===== config.mk =====
export PLATFORM = ihp-sg13g2
export DESIGN_NAME = object_bank
export DESIGN_NICKNAME = d
export VERILOG_FILES = /design/src/rtl/object_pkg.sv /design/src/rtl/object_pulse_timer.sv /design/src/rtl/object_bank.sv
export SDC_FILE = /design/constraint.sdc
export NUM_CORES = 1
export LEC_CHECK = 0
export BUFFER_PORTS_ARGS = -buffer_cell sg13g2_buf_2
export CAP_MARGIN = 20
export CORE_MARGIN = 22
export CORE_UTILIZATION = 60
export CTS_CLUSTER_SIZE = 5
export DETAILED_ROUTE_END_ITERATION = 8
export PLACE_DENSITY_LB_ADDON = 0.12
export SLEW_MARGIN = 20
export SYNTH_ARGS = -nofsm -noshare
export SYNTH_HDL_FRONTEND = slang
export SYNTH_SLANG_ARGS = --single-unit

===== constraint.sdc =====
create_clock -name clk_i -period 3.5 [get_ports clk_i]
set_input_delay 0.35 -clock clk_i [delete_from_list [all_inputs] [get_ports clk_i]]
set_output_delay 0.35 -clock clk_i [all_outputs]
set_load 0.005 [all_outputs]

===== src/rtl/object_pkg.sv =====
// Shared types and constants for the object-class peripherals.
package object_pkg;

  typedef enum logic [2:0] {
    OP_WRITE  = 3'd0,
    OP_SET    = 3'd1,
    OP_CLR    = 3'd2,
    OP_TOG    = 3'd3,
    OP_READ   = 3'd4,
    OP_PULSE  = 3'd5,
    OP_SETLEN = 3'd6,
    OP_RSVD   = 3'd7
  } op_e;

  // Data field sized for the widest supported bank; banks use the low DATA_W bits.
  localparam int RSP_DATA_W = 32;

  typedef struct packed {
    logic [RSP_DATA_W-1:0] data;
    logic                  err;
  } rsp_t;

  localparam int LEN_RESET = 1;

endpackage


===== src/rtl/object_pulse_timer.sv =====
// Per-channel pulse down-counter; expire marks the cycle the count reaches zero.
module object_pulse_timer #(
  parameter int PULSE_W = 8
) (
  input  logic               clk,
  input  logic               rst,
  input  logic               start,
  input  logic               cancel,
  input  logic [PULSE_W-1:0] len,
  output logic               active,
  output logic               expire
);

  logic [PULSE_W-1:0] cnt;

  always_ff @(posedge clk or posedge rst) begin
    if (rst) begin
      cnt <= '0;
    end else if (cancel) begin
      cnt <= '0;
    end else if (start) begin
      cnt <= len;
    end else if (cnt != '0) begin
      cnt <= cnt - 1'b1;
    end
  end

  assign active = (cnt != '0);
  assign expire = (cnt == PULSE_W'(1));

endmodule


===== src/rtl/object_bank.sv =====
// Bank of CHANNELS addressable status registers with per-channel timed pulses,
// driven over a valid/ready command port with one registered response per request.
module object_bank
  import object_pkg::*;
#(
  parameter int ADDR_W    = 5,
  parameter int BASE_ADDR = 1,
  parameter int CHANNELS  = 4,
  parameter int DATA_W    = 8,
  parameter int PULSE_W   = 8
) (
  input  logic                         clk_i,
  input  logic                         rst_i,
  input  logic                         req_valid_i,
  output logic                         req_ready_o,
  input  logic [ADDR_W-1:0]            req_addr_i,
  input  logic [2:0]                   req_op_i,
  input  logic [DATA_W-1:0]            req_data_i,
  output logic                         rsp_valid_o,
  input  logic                         rsp_ready_i,
  output logic [DATA_W-1:0]            rsp_data_o,
  output logic                         rsp_err_o,
  output logic [CHANNELS*DATA_W-1:0]   status_o,
  output logic [CHANNELS-1:0]          pulse_active_o
);

  localparam int ADDR_END = BASE_ADDR + CHANNELS;

  logic [DATA_W-1:0]  status_q [CHANNELS];
  logic [DATA_W-1:0]  status_d [CHANNELS];
  logic [DATA_W-1:0]  mask_q   [CHANNELS];
  logic [DATA_W-1:0]  mask_d   [CHANNELS];
  logic [PULSE_W-1:0] len_q    [CHANNELS];
  logic [PULSE_W-1:0] len_d    [CHANNELS];

  logic [CHANNELS-1:0] start, cancel, active, expire;
  logic                accept, hit, busy, err;
  int                  ch;
  op_e                 op;
  logic [DATA_W-1:0]   cur, nxt;
  rsp_t                rsp_n;
  logic                unused_rsp;

  assign req_ready_o    = !rsp_valid_o || rsp_ready_i;
  assign accept         = req_valid_i && req_ready_o;
  assign op             = op_e'(req_op_i);
  assign pulse_active_o = active;
  assign unused_rsp     = ^rsp_n.data;

  always_comb begin
    ch   = int'(req_addr_i) - BASE_ADDR;
    hit  = (int'(req_addr_i) >= BASE_ADDR) && (int'(req_addr_i) < ADDR_END);
    cur  = '0;
    busy = 1'b0;
    // Expiry clears first, so a same-cycle command sees the cleared value and an idle channel.
    for (int k = 0; k < CHANNELS; k++) begin
      status_d[k] = expire[k] ? (status_q[k] & ~mask_q[k]) : status_q[k];
      mask_d[k]   = expire[k] ? '0 : mask_q[k];
      len_d[k]    = len_q[k];
      if (hit && (k == ch)) begin
        cur  = expire[k] ? (status_q[k] & ~mask_q[k]) : status_q[k];
        busy = active[k] && !expire[k];
      end
    end

    err = !hit || (op == OP_RSVD) || ((op == OP_PULSE) && busy);

    case (op)
      OP_WRITE:           nxt = req_data_i;
      OP_SET, OP_PULSE:   nxt = cur | req_data_i;
      OP_CLR:             nxt = cur & ~req_data_i;
      OP_TOG:             nxt = cur ^ req_data_i;
      default:            nxt = cur;
    endcase

    start  = '0;
    cancel = '0;
    if (accept && !err) begin
      for (int k = 0; k < CHANNELS; k++) begin
        if (k == ch) begin
          status_d[k] = nxt;
          case (op)
            OP_WRITE: begin
              mask_d[k] = '0;
              cancel[k] = 1'b1;
            end
            OP_PULSE: begin
              mask_d[k] = req_data_i;
              start[k]  = 1'b1;
            end
            OP_SETLEN: len_d[k] = (req_data_i[PULSE_W-1:0] == '0) ? PULSE_W'(LEN_RESET)
                                                                  : req_data_i[PULSE_W-1:0];
            default: ;
          endcase
        end
      end
    end

    rsp_n     = '0;
    rsp_n.err = err;
    if (!err) rsp_n.data[DATA_W-1:0] = nxt;
  end

  // Register stage: status/pulse state and the held response.
  always_ff @(posedge clk_i or posedge rst_i) begin
    if (rst_i) begin
      for (int k = 0; k < CHANNELS; k++) begin
        status_q[k] <= '0;
        mask_q[k]   <= '0;
        len_q[k]    <= PULSE_W'(LEN_RESET);
      end
      rsp_valid_o <= 1'b0;
      rsp_data_o  <= '0;
      rsp_err_o   <= 1'b0;
    end else begin
      for (int k = 0; k < CHANNELS; k++) begin
        status_q[k] <= status_d[k];
        mask_q[k]   <= mask_d[k];
        len_q[k]    <= len_d[k];
      end
      if (accept) begin
        rsp_valid_o <= 1'b1;
        rsp_data_o  <= rsp_n.data[DATA_W-1:0];
        rsp_err_o   <= rsp_n.err;
      end else if (rsp_ready_i) begin
        rsp_valid_o <= 1'b0;
      end
    end
  end

  for (genvar g = 0; g < CHANNELS; g++) begin : g_chan
    assign status_o[g*DATA_W +: DATA_W] = status_q[g];

    object_pulse_timer #(.PULSE_W(PULSE_W)) u_timer (
      .clk    (clk_i),
      .rst    (rst_i),
      .start  (start[g]),
      .cancel (cancel[g]),
      .len    (len_q[g]),
      .active (active[g]),
      .expire (expire[g])
    );
  end

endmodule

======== After elaboration in Yosys (flattened, before gate mapping) ========
Cells that the tools add are included.
storage, ports and cells
  bits of input ports ..................... 20
  output and inout port bits .............. 47
  flip-flop bits (word level) ............. 138
  memory bits (read-only) ................. 0
  logic and storage cells ................. 149
  latch bits .............................. 0
  memories kept ........................... 0
  RAM bits ................................ 0
cells by class
  add/sub/neg operators ................... 5
  bitwise operators ....................... 12
  reduce and logical (&&, ||, !) cells .... 39
  div/mod/pow operators ................... 0
  muxes and demuxes ....................... 59
  shift operators ......................... 0
  $lt $le $gt $ge ......................... 2
  equality and inequality tests ........... 13
  multiply operators ...................... 0
operators with widths
  kind                                                                    count
  8-bit two-way mux                                                       34
  32-bit two-way mux                                                      2
  8-bit one-hot mux with 2 select lines                                   4
  8-bit bitwise AND                                                       5
  8-bit NOT                                                               5
  8-bit by 1-bit equality test with 1-bit output (second input constant)  4
  32-bit logical NOT                                                      1
  8-bit one-hot mux with 4 select lines                                   1
  8-bit nonzero test                                                      4
  8-bit by 1-bit subtractor with 8-bit output (second input constant)     4
  1-bit two-way mux                                                       16
  3-bit by 6-bit equality test with 1-bit output (first input constant)   2
  1-bit logical AND                                                       12
  3-bit AND reduction                                                     4
  3-bit nonzero test                                                      4
  3-bit equality test (second input constant)                             3
  8-bit logical NOT                                                       1
  4-bit two-way mux                                                       2
  8-bit OR                                                                1
  8-bit bitwise XOR                                                       1
  1-bit logical NOT                                                       7
  2-bit by 6-bit equality test with 1-bit output (first input constant)   1
  3-bit by 2-bit equality test with 1-bit output (second input constant)  2
  5-bit by 1-bit subtractor with 6-bit output (second input constant)     1
  other kinds (7)                                                         9

======== Logic depth before layout (Yosys ltp) ========
Gate-level depths: netlist of run 1.
  word-level depth ........................ 14
  gate-level depth with buffers ........... 11

======== By module ========
A second synthesis of run 1 with hierarchy kept.
second synthesis, totals
  cells, all modules ...................... 769
  area total of the unflattened synthesis .. 13313.4 µm²
by module, submodules not included
  module                                       area an instance (µm²)  cells each  seq. area each (µm²)  instances
  object_bank                                  9686.6                  538         5192.8                1
  object_pulse_timer at g_chan[0].u_timer ...  865.4                   55          391.9                 3
  object_pulse_timer at g_chan[3].u_timer      1030.5                  66          391.9                 1

======== Worst setup path after synthesis of run 1 ========
OpenSTA, ideal clock, no wires.
  path type ............................... input -> register
  from .................................... input req_addr_i[1]
  to ...................................... register status_q, in the netlist status_o[0]
  path buffers ............................ 4
  arrival time ............................ 1371 ps
  stages .................................. 10
  slack ................................... 2007 ps
  cells stage by stage .................... buf_8 > nor4_2 > and2_1 > a22oi_1 > buf_2 > and3_1 > buf_4 > o21ai_1 > buf_4 > mux2_1
RTL lines
  what                           RTL line            RTL
  start, declared                object_bank.sv:16   input logic [ADDR_W-1:0] req_addr_i,
  end signal, assigned by index  object_bank.sv:117  status_q[k] <= status_d[k];
  end, declared                  object_bank.sv:29   logic [DATA_W-1:0] status_q [CHANNELS];

======== Final worst setup path of run 1 ========
  from .................................... register g_chan[3].u_timer.cnt[0]
  to ...................................... output pulse_active_o[3]
between the ends
  word-level cells in the longest chain between the ends .. 1
ends and longest elaborated chain
  what                    RTL line                  RTL
  start, declared         object_pulse_timer.sv:14  logic [PULSE_W-1:0] cnt;
  start signal, assigned  object_pulse_timer.sv:22  cnt <= len;
  start signal, assigned  object_pulse_timer.sv:24  cnt <= cnt - 1'b1;
  8-bit nonzero test      object_pulse_timer.sv:28  assign active = (cnt != '0);
  end, declared           object_bank.sv:24         output logic [CHANNELS-1:0] pulse_active_o
No other way between the ends.

==> results of run 1 <==
worst max-delay path, cell delays in order (launching register included):
cell      delay, ps
dfrbpq_1        230
or3_1           250
or3_1           220
nor3_1          230
inv_1           150
buf_2           110
registers in the layout, summed over array words and instances (netlist names):
name and cells:
rsp_valid_o 1, mask_q 32, g_chan.u_timer.cnt 32, rsp_data_o 8
len_q 32, rsp_err_o 1, status_o 32
synth_stat cells, drive strengths merged (6+ instances only):
cell type,count,area [um2]
buf,68,971
a221oi,7,102
nand2,92,675
and2,52,472
dfrbpq,138,6760
inv,15,81.6
nor3,19,187
xor2,6,87.1
a22oi,17,184
o21ai,64,581
nand2b,20,203
nor2,35,258
nand4,44,479
nor4,13,250
nand3,43,390
nor2b,14,131
a21oi,17,160
mux2,79,1430
xnor2,6,87.1
or2,6,54.4
through the flow:
| step | setup WS [ps] | instances |
|---|---|---|
| detailed placement | 1390 | 841 |
| global route | 1440 | 900 |
| floorplan | 586 | 771 |
| global placement | 1450 | 841 |
| finish | 1600 | 900 |
| CTS | 1580 | 900 |
final cells by class:
type | instances | area (um2) | share of cell area, %
Sequential cell | 138 | 6760 | 43.7
Inverter | 15 | 81.6 | 0.528
Clock buffer | 49 | 1500 | 9.72
Timing Repair Buffer | 138 | 1120 | 7.25
Clock inverter | 10 | 54.4 | 0.352
Multi-Input combinational cell | 550 | 5950 | 38.4
layer usage:
layer	vias to the layer above	part of all wire [%]	routed length, um	track usage (%)
Metal3	233	42	12400	15.4
Metal4	13	6.2	1850	0.660
Metal2	2923	51	15200	26.6
Metal1	3066	-	-	-
Metal5	-	0.55	164	0
worst max-delay path by stage:
stage                                           end  cells after the start
3_5_place_dp                 status_o[20]$_DFF_PP0_                      7
4_1_cts                           pulse_active_o[3]                      5
3_3_place_gp                 status_o[24]$_DFF_PP0_                      7
2_1_floorplan  g_chan[0].u_timer.cnt[0]$_DFFE_PP0P_                      1
6_report                          pulse_active_o[3]                      5
5_1_grt                           pulse_active_o[3]                      5
logic make-up after synthesis:
family / count (synthesis) / share of synthesized area, %
AND/OR/NAND/NOR: 354 / 24.1
flip-flops: 138 / 49.1
AO/OA/AOI/OAI: 105 / 7.46
buffers and inverters: 83 / 7.65
multiplexers: 79 / 10.4
XOR/XNOR: 12 / 1.27
power groups by stage:
| stage | Clock (W) | Combinational, W | Sequential (W) |
|---|---|---|---|
| final | 0.00195 | 0.000595 | 0.00250 |
| after global routing | 0.00203 | 0.000662 | 0.00252 |
| after CTS | 0.00195 | 0.000591 | 0.00250 |
| after detailed placement | 0 | 0.000585 | 0.00251 |
| after global placement | 0 | 0.000560 | 0.00250 |
| after floorplan | 0 | 0.000469 | 0.00249 |
==> qor.csv, run 1 <==
stage,metric,value,unit
status,outcome,"finished, violations left",
status,failing checks,max-fanout violations,
setup_path,critical path required time,3150,ps
clocking,CTS Sinks,138,
layout,area growth from synthesis to layout,12.4,%
clocking,CTS tree,built,
power,switching fraction of total power,20.9,%
power,pwr/cell area,326,nW/um2
placed_design,final RePlAce weighted congestion,0.525,
timing,"Slew Viols, Final",0,
layout,final core utilization,69.4,%
timing,max-fanout violation count,1,
timing,period utilization,54.3,%
timing,Fin Setup TNS,0,ps
hold_path,hold path cells,2,
yosys,"Avg Cell Area, Syn",17.8,um2
layout,finished layout cell area,15500,um2
clocking,cts hold-fix bufs,0,
setup_path,data arrival time of the critical path,1550,ps
floorplan,Die Y,195,um
timing,hold_ws,163,ps
power,Peak VDD IR,3.05,mV
yosys,sequential fraction of the synthesis area,49.1,%
setup_path,R2R Setup Slk,1630,ps
floorplan,die area,38200,um2
layout,"commonest non-fill, non-tap cell in the layout",dfrbpq_1,
yosys,mapped cell area,13800,um2
placed_design,Post-DP Area,13900,um2
floorplan,n_taps,0,
setup_path,Setup crit end kind,output port,
clocking,cts bufs inserted,49,
power,Internal,0.00399,W
layout,most frequent cells in the layout,"dfrbpq_1 (138), nand2_1 (90), mux2_1 (79), buf_1 (72), buf_2 (66)",
setup_path,depth of the most critical reg-to-reg path,8,
hold_path,Hold Path Class,in -> reg,
timing,Slew @ Worst Pin,604,ps
yosys,YS warnings,1,
timing,Final Critical Period,1900,ps
setup_path,Crit Path Class,reg -> out,
clocking,Post-CTS Repair Setup Buffers,0,
clocking,CTS Buffer Depth,3,
timing,worst rel slew slack,75.9,%
power,Clock power frac,38.6,%
layout,diode count,0,
drt,ANT nets after route,0,
placed_design,# port buffers,66,
grt,largest net degree at the start of global routing,17,
setup_path,RR Endpoint,mask_q[15]$_DFF_PP0_,
setup_path,Worst setup SP type,register,
setup_path,Crit Path Max Fanout,6,
grt,vias in the first global route,6237,
grt,initial antenna violation count,0,
setup_path,r2r startpoint,g_chan[2].u_timer.cnt[2]$_DFFE_PP0P_,
timing,RSZ-0062 raised after global routing,false,
drt,# DRC,0,
timing,Final Hold Fails,0,
power,Flop pwr share,49.6,%
yosys,Mapped Nets,791,
drt,via count,6235,
grt,first-pass GRT wire length,44.8,mm
hold_path,worst hold path endpoint,rsp_valid_o$_DFFE_PP0P_,
layout,number of fill cells in the layout,1029,
power,Logic pwr share,11.8,%
drt,Via density,6.93,
timing,FMAX,0.526,GHz
floorplan,I/O Pins,67,
setup_path,critical path startpoint,g_chan[3].u_timer.cnt[0]$_DFFE_PP0P_,
yosys,post-synth cell types,37,
yosys,top_reg_cell synth,dfrbpq_1,
drt,First DRT Iteration DRCs,468,
clocking,"Clk pin slew, worst setup/hold paths",20,ps
clocking,H-tree depth,5,
timing,clk_skew,5.53,ps
grt,gr ovfl total,0,
layout,final net count,912,
yosys,Yosys reg bits,138,
clocking,root buffer cell,buf_8,
placed_design,HPWL after DPL,22.5,mm
power,Net Sw Power,0.00105,W
hold_path,Hold Crit Start,req_valid_i,
yosys,post-synthesis cell count,771,
floorplan,Die W,195,um
drt,1st-pass router iterations,5,
clocking,cts repair resizes,0,
job,number of max-cap violations,0,
layout,share of cells above drive strength 1,15.2,%
timing,endpoints failing setup,0,
floorplan,row count,39,
power,Static Leak,532,nW
floorplan,core area,22300,um2
grt,global-route usage over all layers,10.3,%
clocking,later-pin clock latency in the skew report,370,ps
power,Power Total,0.00504,W
drt,Avg WL per Cell,33.0,um
floorplan,Initial Util,61.7,%
drt,DRT Wirelength,29.7,mm
Note: power is estimated with default switching activity, not from simulation.
==> run 2, diff against run 1 <==
--- a/config.mk
+++ b/config.mk
@@ -8,7 +8,7 @@
 export BUFFER_PORTS_ARGS = -buffer_cell sg13g2_buf_2
 export CAP_MARGIN = 20
 export CORE_MARGIN = 22
-export CORE_UTILIZATION = 60
+export CORE_UTILIZATION = 54
 export CTS_CLUSTER_SIZE = 5
 export DETAILED_ROUTE_END_ITERATION = 8
 export PLACE_DENSITY_LB_ADDON = 0.12
==> constraint.sdc (replaced) <==
create_clock -name clk_i -period 1.7 [get_ports clk_i]
set_input_delay 0.17 -clock clk_i [delete_from_list [all_inputs] [get_ports clk_i]]
set_output_delay 0.17 -clock clk_i [all_outputs]
set_load 0.005 [all_outputs]
==> qor.csv, run 2 (synthesis gave the netlist of run 1 again) <==
stage,metric,value,unit
timing,"Slew Viols, Final",0,
placed_design,pre-CTS setup slack,32.7,ps
clocking,root buffer cell,buf_8,
drt,Avg WL per Cell,32.3,um
drt,DR WL Metal4,1.35,mm
power,pwr/cell area,656,nW/um2
grt,vias in the first global route,6562,
timing,Fin Setup TNS,0,ps
setup_path,Crit Path Class,reg -> reg,
placed_design,HPWL after DPL,23.5,mm
power,Peak VDD IR,29.1,mV
drt,# DRC,0,
floorplan,core area,25300,um2
layout,"commonest non-fill, non-tap cell in the layout",dfrbpq_1,
layout,final net count,958,
grt,global-route usage over all layers,9.86,%
job,number of max-cap violations,0,
floorplan,n_taps,0,
timing,clk_skew,7.05,ps
clocking,CTS tree,built,
grt,gr ovfl total,0,
power,Power Total,0.0105,W
clocking,"Clk pin slew, worst setup/hold paths",30,ps
setup_path,Worst setup SP type,register,
timing,period utilization,94.4,%
layout,share of cells above drive strength 1,18.6,%
drt,uppermost layer routed,Metal5,
setup_path,critical path required time,1950,ps
timing,worst rel slew slack,84.3,%
clocking,cts bufs inserted,49,
drt,DRT Wirelength,30.6,mm
drt,1st-pass router iterations,5,
floorplan,die area,41500,um2
placed_design,# port buffers,66,
floorplan,Die Y,204,um
drt,First DRT Iteration DRCs,458,
hold_path,Hold Path Class,in -> reg,
grt,largest net degree at the start of global routing,17,
clocking,later-pin clock latency in the skew report,370,ps
layout,number of fill cells in the layout,1291,
timing,RSZ-0062 raised after global routing,false,
layout,diode count,0,
placed_design,placed instance count,883,
timing,endpoints failing setup,0,
clocking,H-tree depth,5,
setup_path,data arrival time of the critical path,1860,ps
layout,area growth from synthesis to layout,16.3,%
layout,most frequent cells in the layout,"dfrbpq_1 (138), nand2_1 (90), buf_1 (88), buf_2 (87), mux2_1 (77)",
timing,Final Hold Fails,0,
floorplan,Initial Util,54.4,%
floorplan,row count,42,
setup_path,Crit Path Max Fanout,8,
timing,FMAX,0.623,GHz
clocking,CTS Sinks,138,
timing,Slew @ Worst Pin,394,ps
grt,first-pass GRT wire length,46.4,mm
status,outcome,"finished, violations left",
drt,ANT nets after route,0,
floorplan,I/O Pins,67,
layout,post-route insts no fill,946,
timing,Final Critical Period,1600,ps
power,Static Leak,689,nW
hold_path,hold path cells,3,
timing,max-fanout violation count,1,
clocking,CTS Buffer Depth,3,
drt,length of routed Metal3 wiring,13.3,mm
drt,Via density,6.89,
floorplan,Die W,204,um
grt,initial antenna violation count,0,
timing,Final Worst Setup Slack,95.4,ps
setup_path,Setup crit end kind,register,
status,failing checks,max-fanout violations,
drt,Metal2 wire length,15.9,mm
drt,via count,6520,
setup_path,depth of the most critical reg-to-reg path,7,
placed_design,final RePlAce weighted congestion,0.536,
## run 2: worst paths after layout
path	startpoint	to	slack (ps)
worst max-delay path	g_chan[1].u_timer.cnt[0]$_DFFE_PP0P_	status_o[9]$_DFF_PP0_	100
worst min-delay path	rsp_ready_i	rsp_valid_o$_DFFE_PP0P_	40
max in group asynchronous	rst_i	mask_q[28]$_DFF_PP0_	1050
worst min register to register	rsp_data_o[0]$_DFFE_PP0P_	rsp_data_o[0]$_DFFE_PP0P_	280
min in group asynchronous	rst_i	len_q[31]$_DFFE_PP0P_	60
worst max register to register	g_chan[1].u_timer.cnt[0]$_DFFE_PP0P_	status_o[9]$_DFF_PP0_	100
## run 2: cell type report
| type | count | area, um2 | area share (%) |
|---|---|---|---|
| multi-input combinational | 550 | 5970 | 37.3 |
| clock buffer | 49 | 1500 | 9.40 |
| timing repair buffer | 184 | 1620 | 10.1 |
| clock inverter | 10 | 54.4 | 0.340 |
| sequential | 138 | 6760 | 42.2 |
| inverter | 15 | 87.1 | 0.544 |
## run 2: worst max-delay path, stage by stage (launching register included)
cell	delay, ps
dfrbpq_1	210
nor2b_1	140
buf_1	180
nand4_1	250
nand3_1	150
nand4_1	190
mux2_1	240
mux2_1	130
## run 2: through the flow
stage               area, um2  hold WS (ps)  util [%]
finish                  16000          35.7      63.3
detailed placement      14400           278      56.7
floorplan               13800           267         -
global placement        14400           275      56.7
CTS                     15900          22.1      63.0
global route            16000          31.8      63.3
## run 2: layer usage
layer | vias to the layer above | GRT usage (%)
Metal5 | - | 0
Metal4 | 9 | 0.0320
Metal3 | 213 | 15.5
Metal2 | 3136 | 25.0
Metal1 | 3162 | -
## run 2: what timing repair did
| item | CTS | global route |
|---|---|---|
| pin swaps | 0 | 7 |
| hold buffers | 1 | 0 |
| endpoints found under the hold margin | 1 | 0 |
| endpoints found under the setup margin | 2 | 49 |
| resized for setup | 2 | 15 |
| setup buffers | 0 | 3 |
## run 2: power breakdown
group	internal (W)	switching, W	total [W]
sequential	0.00491	0.000227	0.00514
clock	0.00280	0.00120	0.00401
combinational	0.000589	0.000760	0.00135
total	0.00830	0.00219	0.0105
==> run 3, diff against run 2 <==
--- a/config.mk
+++ b/config.mk
@@ -7,8 +7,9 @@
 export LEC_CHECK = 0
 export BUFFER_PORTS_ARGS = -buffer_cell sg13g2_buf_2
 export CAP_MARGIN = 20
+export CORE_ASPECT_RATIO = 1.75
 export CORE_MARGIN = 22
-export CORE_UTILIZATION = 54
+export CORE_UTILIZATION = 45
 export CTS_CLUSTER_SIZE = 5
 export DETAILED_ROUTE_END_ITERATION = 8
 export PLACE_DENSITY_LB_ADDON = 0.12
==> qor.csv, run 3 (synthesis gave the netlist of run 1 again) <==
stage,metric,value,unit
floorplan,core area,30400,um2
grt,initial antenna violation count,0,
power,pwr/cell area,645,nW/um2
layout,share of cells above drive strength 1,19.5,%
drt,Via density,6.81,
clocking,"Clk pin slew, worst setup/hold paths",30,ps
setup_path,critical path required time,1530,ps
timing,Final Worst Setup Slack,83.1,ps
hold_path,worst hold path endpoint,mask_q[17]$_DFF_PP0_,
drt,# DRC,0,
drt,DR WL Metal4,2.42,mm
timing,clk_skew,8.57,ps
job,number of max-cap violations,0,
grt,first-pass GRT wire length,49.6,mm
clocking,CTS Buffer Depth,3,
timing,endpoints failing setup,0,
drt,length of routed Metal3 wiring,12.9,mm
floorplan,I/O Pins,67,
status,failing checks,max-fanout violations,
setup_path,RR Endpoint,rsp_data_o[2]$_DFFE_PP0P_,
clocking,later-pin clock latency in the skew report,370,ps
floorplan,n_taps,0,
timing,Fin Setup TNS,0,ps
drt,1st-pass router iterations,4,
setup_path,critical path cell sequence,buf_1 > or3_2 > or3_1 > nor3_2 > inv_2 > buf_2,
placed_design,HPWL after DPL,26.9,mm
power,Peak VDD IR,7.31,mV
timing,Final Hold Fails,0,
placed_design,pre-CTS setup slack,-9.23,ps
setup_path,Worst Path Buf+Inv,3,
grt,largest net degree at the start of global routing,17,
timing,worst rel slew slack,86.6,%
layout,number of fill cells in the layout,1682,
layout,post-route insts no fill,986,
status,outcome,"finished, violations left",
drt,First DRT Iteration DRCs,560,
hold_path,Hold Crit Start,req_data_i[1],
setup_path,R2R Setup Slk,80,ps
layout,area of the multi-input gates,5980,um2
timing,Slew @ Worst Pin,336,ps
floorplan,row count,61,
hold_path,hold path cells,3,
clocking,CTS tree,built,
drt,ANT nets after route,0,
placed_design,final RePlAce weighted congestion,0.543,
setup_path,depth of the most critical reg-to-reg path,9,
hold_path,Hold Path Class,in -> reg,
setup_path,Crit-path slowest cell,or3_2,
clocking,H-tree depth,5,
floorplan,Die Y,275,um
floorplan,Die W,176,um
drt,DRT Wirelength,34.1,mm
floorplan,die area,48500,um2
setup_path,Worst setup SP type,register,
layout,area growth from synthesis to layout,19.1,%
layout,Seq. cell area,6760,um2
setup_path,Crit Path Max Fanout,6,
power,Static Leak,985,nW
timing,"Slew Viols, Final",0,
clocking,cts bufs inserted,49,
drt,via count,6715,
layout,diode count,0,
setup_path,Setup crit end kind,output port,
layout,most frequent cells in the layout,"dfrbpq_1 (138), buf_1 (117), buf_2 (90), nand2_1 (89), mux2_1 (74)",
grt,global-route usage over all layers,9.41,%
grt,gr ovfl total,0,
drt,uppermost layer routed,Metal4,
setup_path,crit-path max cell delay,240,ps
timing,Final Critical Period,1620,ps
setup_path,r2r startpoint,g_chan[3].u_timer.cnt[1]$_DFFE_PP0P_,
drt,Metal2 wire length,18.8,mm
setup_path,"Largest delay share family, worst path",simple AND/OR/NAND/NOR gates,
floorplan,Initial Util,45.2,%
clocking,CTS Sinks,138,
timing,period utilization,95.1,%
drt,Avg WL per Cell,34.6,um
placed_design,# port buffers,66,
clocking,root buffer cell,buf_8,
layout,final core utilization,53.8,%
grt,vias in the first global route,6426,
setup_path,data arrival time of the critical path,1450,ps
timing,FMAX,0.618,GHz
timing,max-fanout violation count,1,
placed_design,placed instance count,912,
layout,final net count,998,
setup_path,Crit Path Class,reg -> out,
layout,"commonest non-fill, non-tap cell in the layout",dfrbpq_1,
-- run 3: cell count changes in the layout (fill, tap and decap cells not counted), sizes merged --
cell  change
buf      +40
-- run 3: power breakdown --
| group | total (W) | internal (W) | switching (W) |
|---|---|---|---|
| Clock | 0.00401 | 0.00280 | 0.00121 |
| Sequential | 0.00511 | 0.00491 | 0.000206 |
| Combinational | 0.00144 | 0.000625 | 0.000813 |
-- run 3: worst max path at each step --
stage	end	cells after the start	from	slack [ps]
2_1_floorplan	g_chan[0].u_timer.cnt[0]$_DFFE_PP0P_	1	rst_i	120
3_5_place_dp	status_o[24]$_DFF_PP0_	9	req_addr_i[1]	-9
3_3_place_gp	status_o[13]$_DFF_PP0_	9	req_addr_i[3]	-5
6_report	pulse_active_o[3]	6	g_chan[3].u_timer.cnt[1]$_DFFE_PP0P_	80
5_1_grt	pulse_active_o[3]	6	g_chan[3].u_timer.cnt[1]$_DFFE_PP0P_	-4
4_1_cts	pulse_active_o[1]	7	g_chan[1].u_timer.cnt[4]$_DFFE_PP0P_	5
-- run 3: cell type report --
cell class                 instances  share of cell area (%)
clock inverter                    10                   0.332
multi-input combinational        550                    36.5
sequential                       138                    41.2
clock buffer                      49                    9.18
inverter                          15                   0.531
timing repair buffer             224                    12.2
-- run 3: metrics by stage --
step,instance area [um2],hold WS [ps],total power [W]
final,16400,24.2,0.0106
after global routing,16400,10.9,0.0109
after CTS,16200,2.05,0.0105
after detailed placement,14600,279,0.00650
after global placement,14600,274,0.00645
after floorplan,13800,267,0.00608
-- run 3: repair_timing --
item                                   in CTS  in global routing
endpoints found under the hold margin       1                  0
setup endpoints to repair                   4                 57
pin swaps                                   0                  8
hold buffers                                1                  0
gates resized for setup                     3                 21
setup buffers                               0                 14
-- run 3: layer usage --
metal	up-vias	track usage, %
Metal5	-	0
Metal4	0	0.647
Metal3	268	12.2
Metal2	3215	26.5
Metal1	3232	-
-- run 3: tightest hold or removal path: stages --
cell     delay (ps)
buf_2            90
nand2_1          40
o21ai_1          40
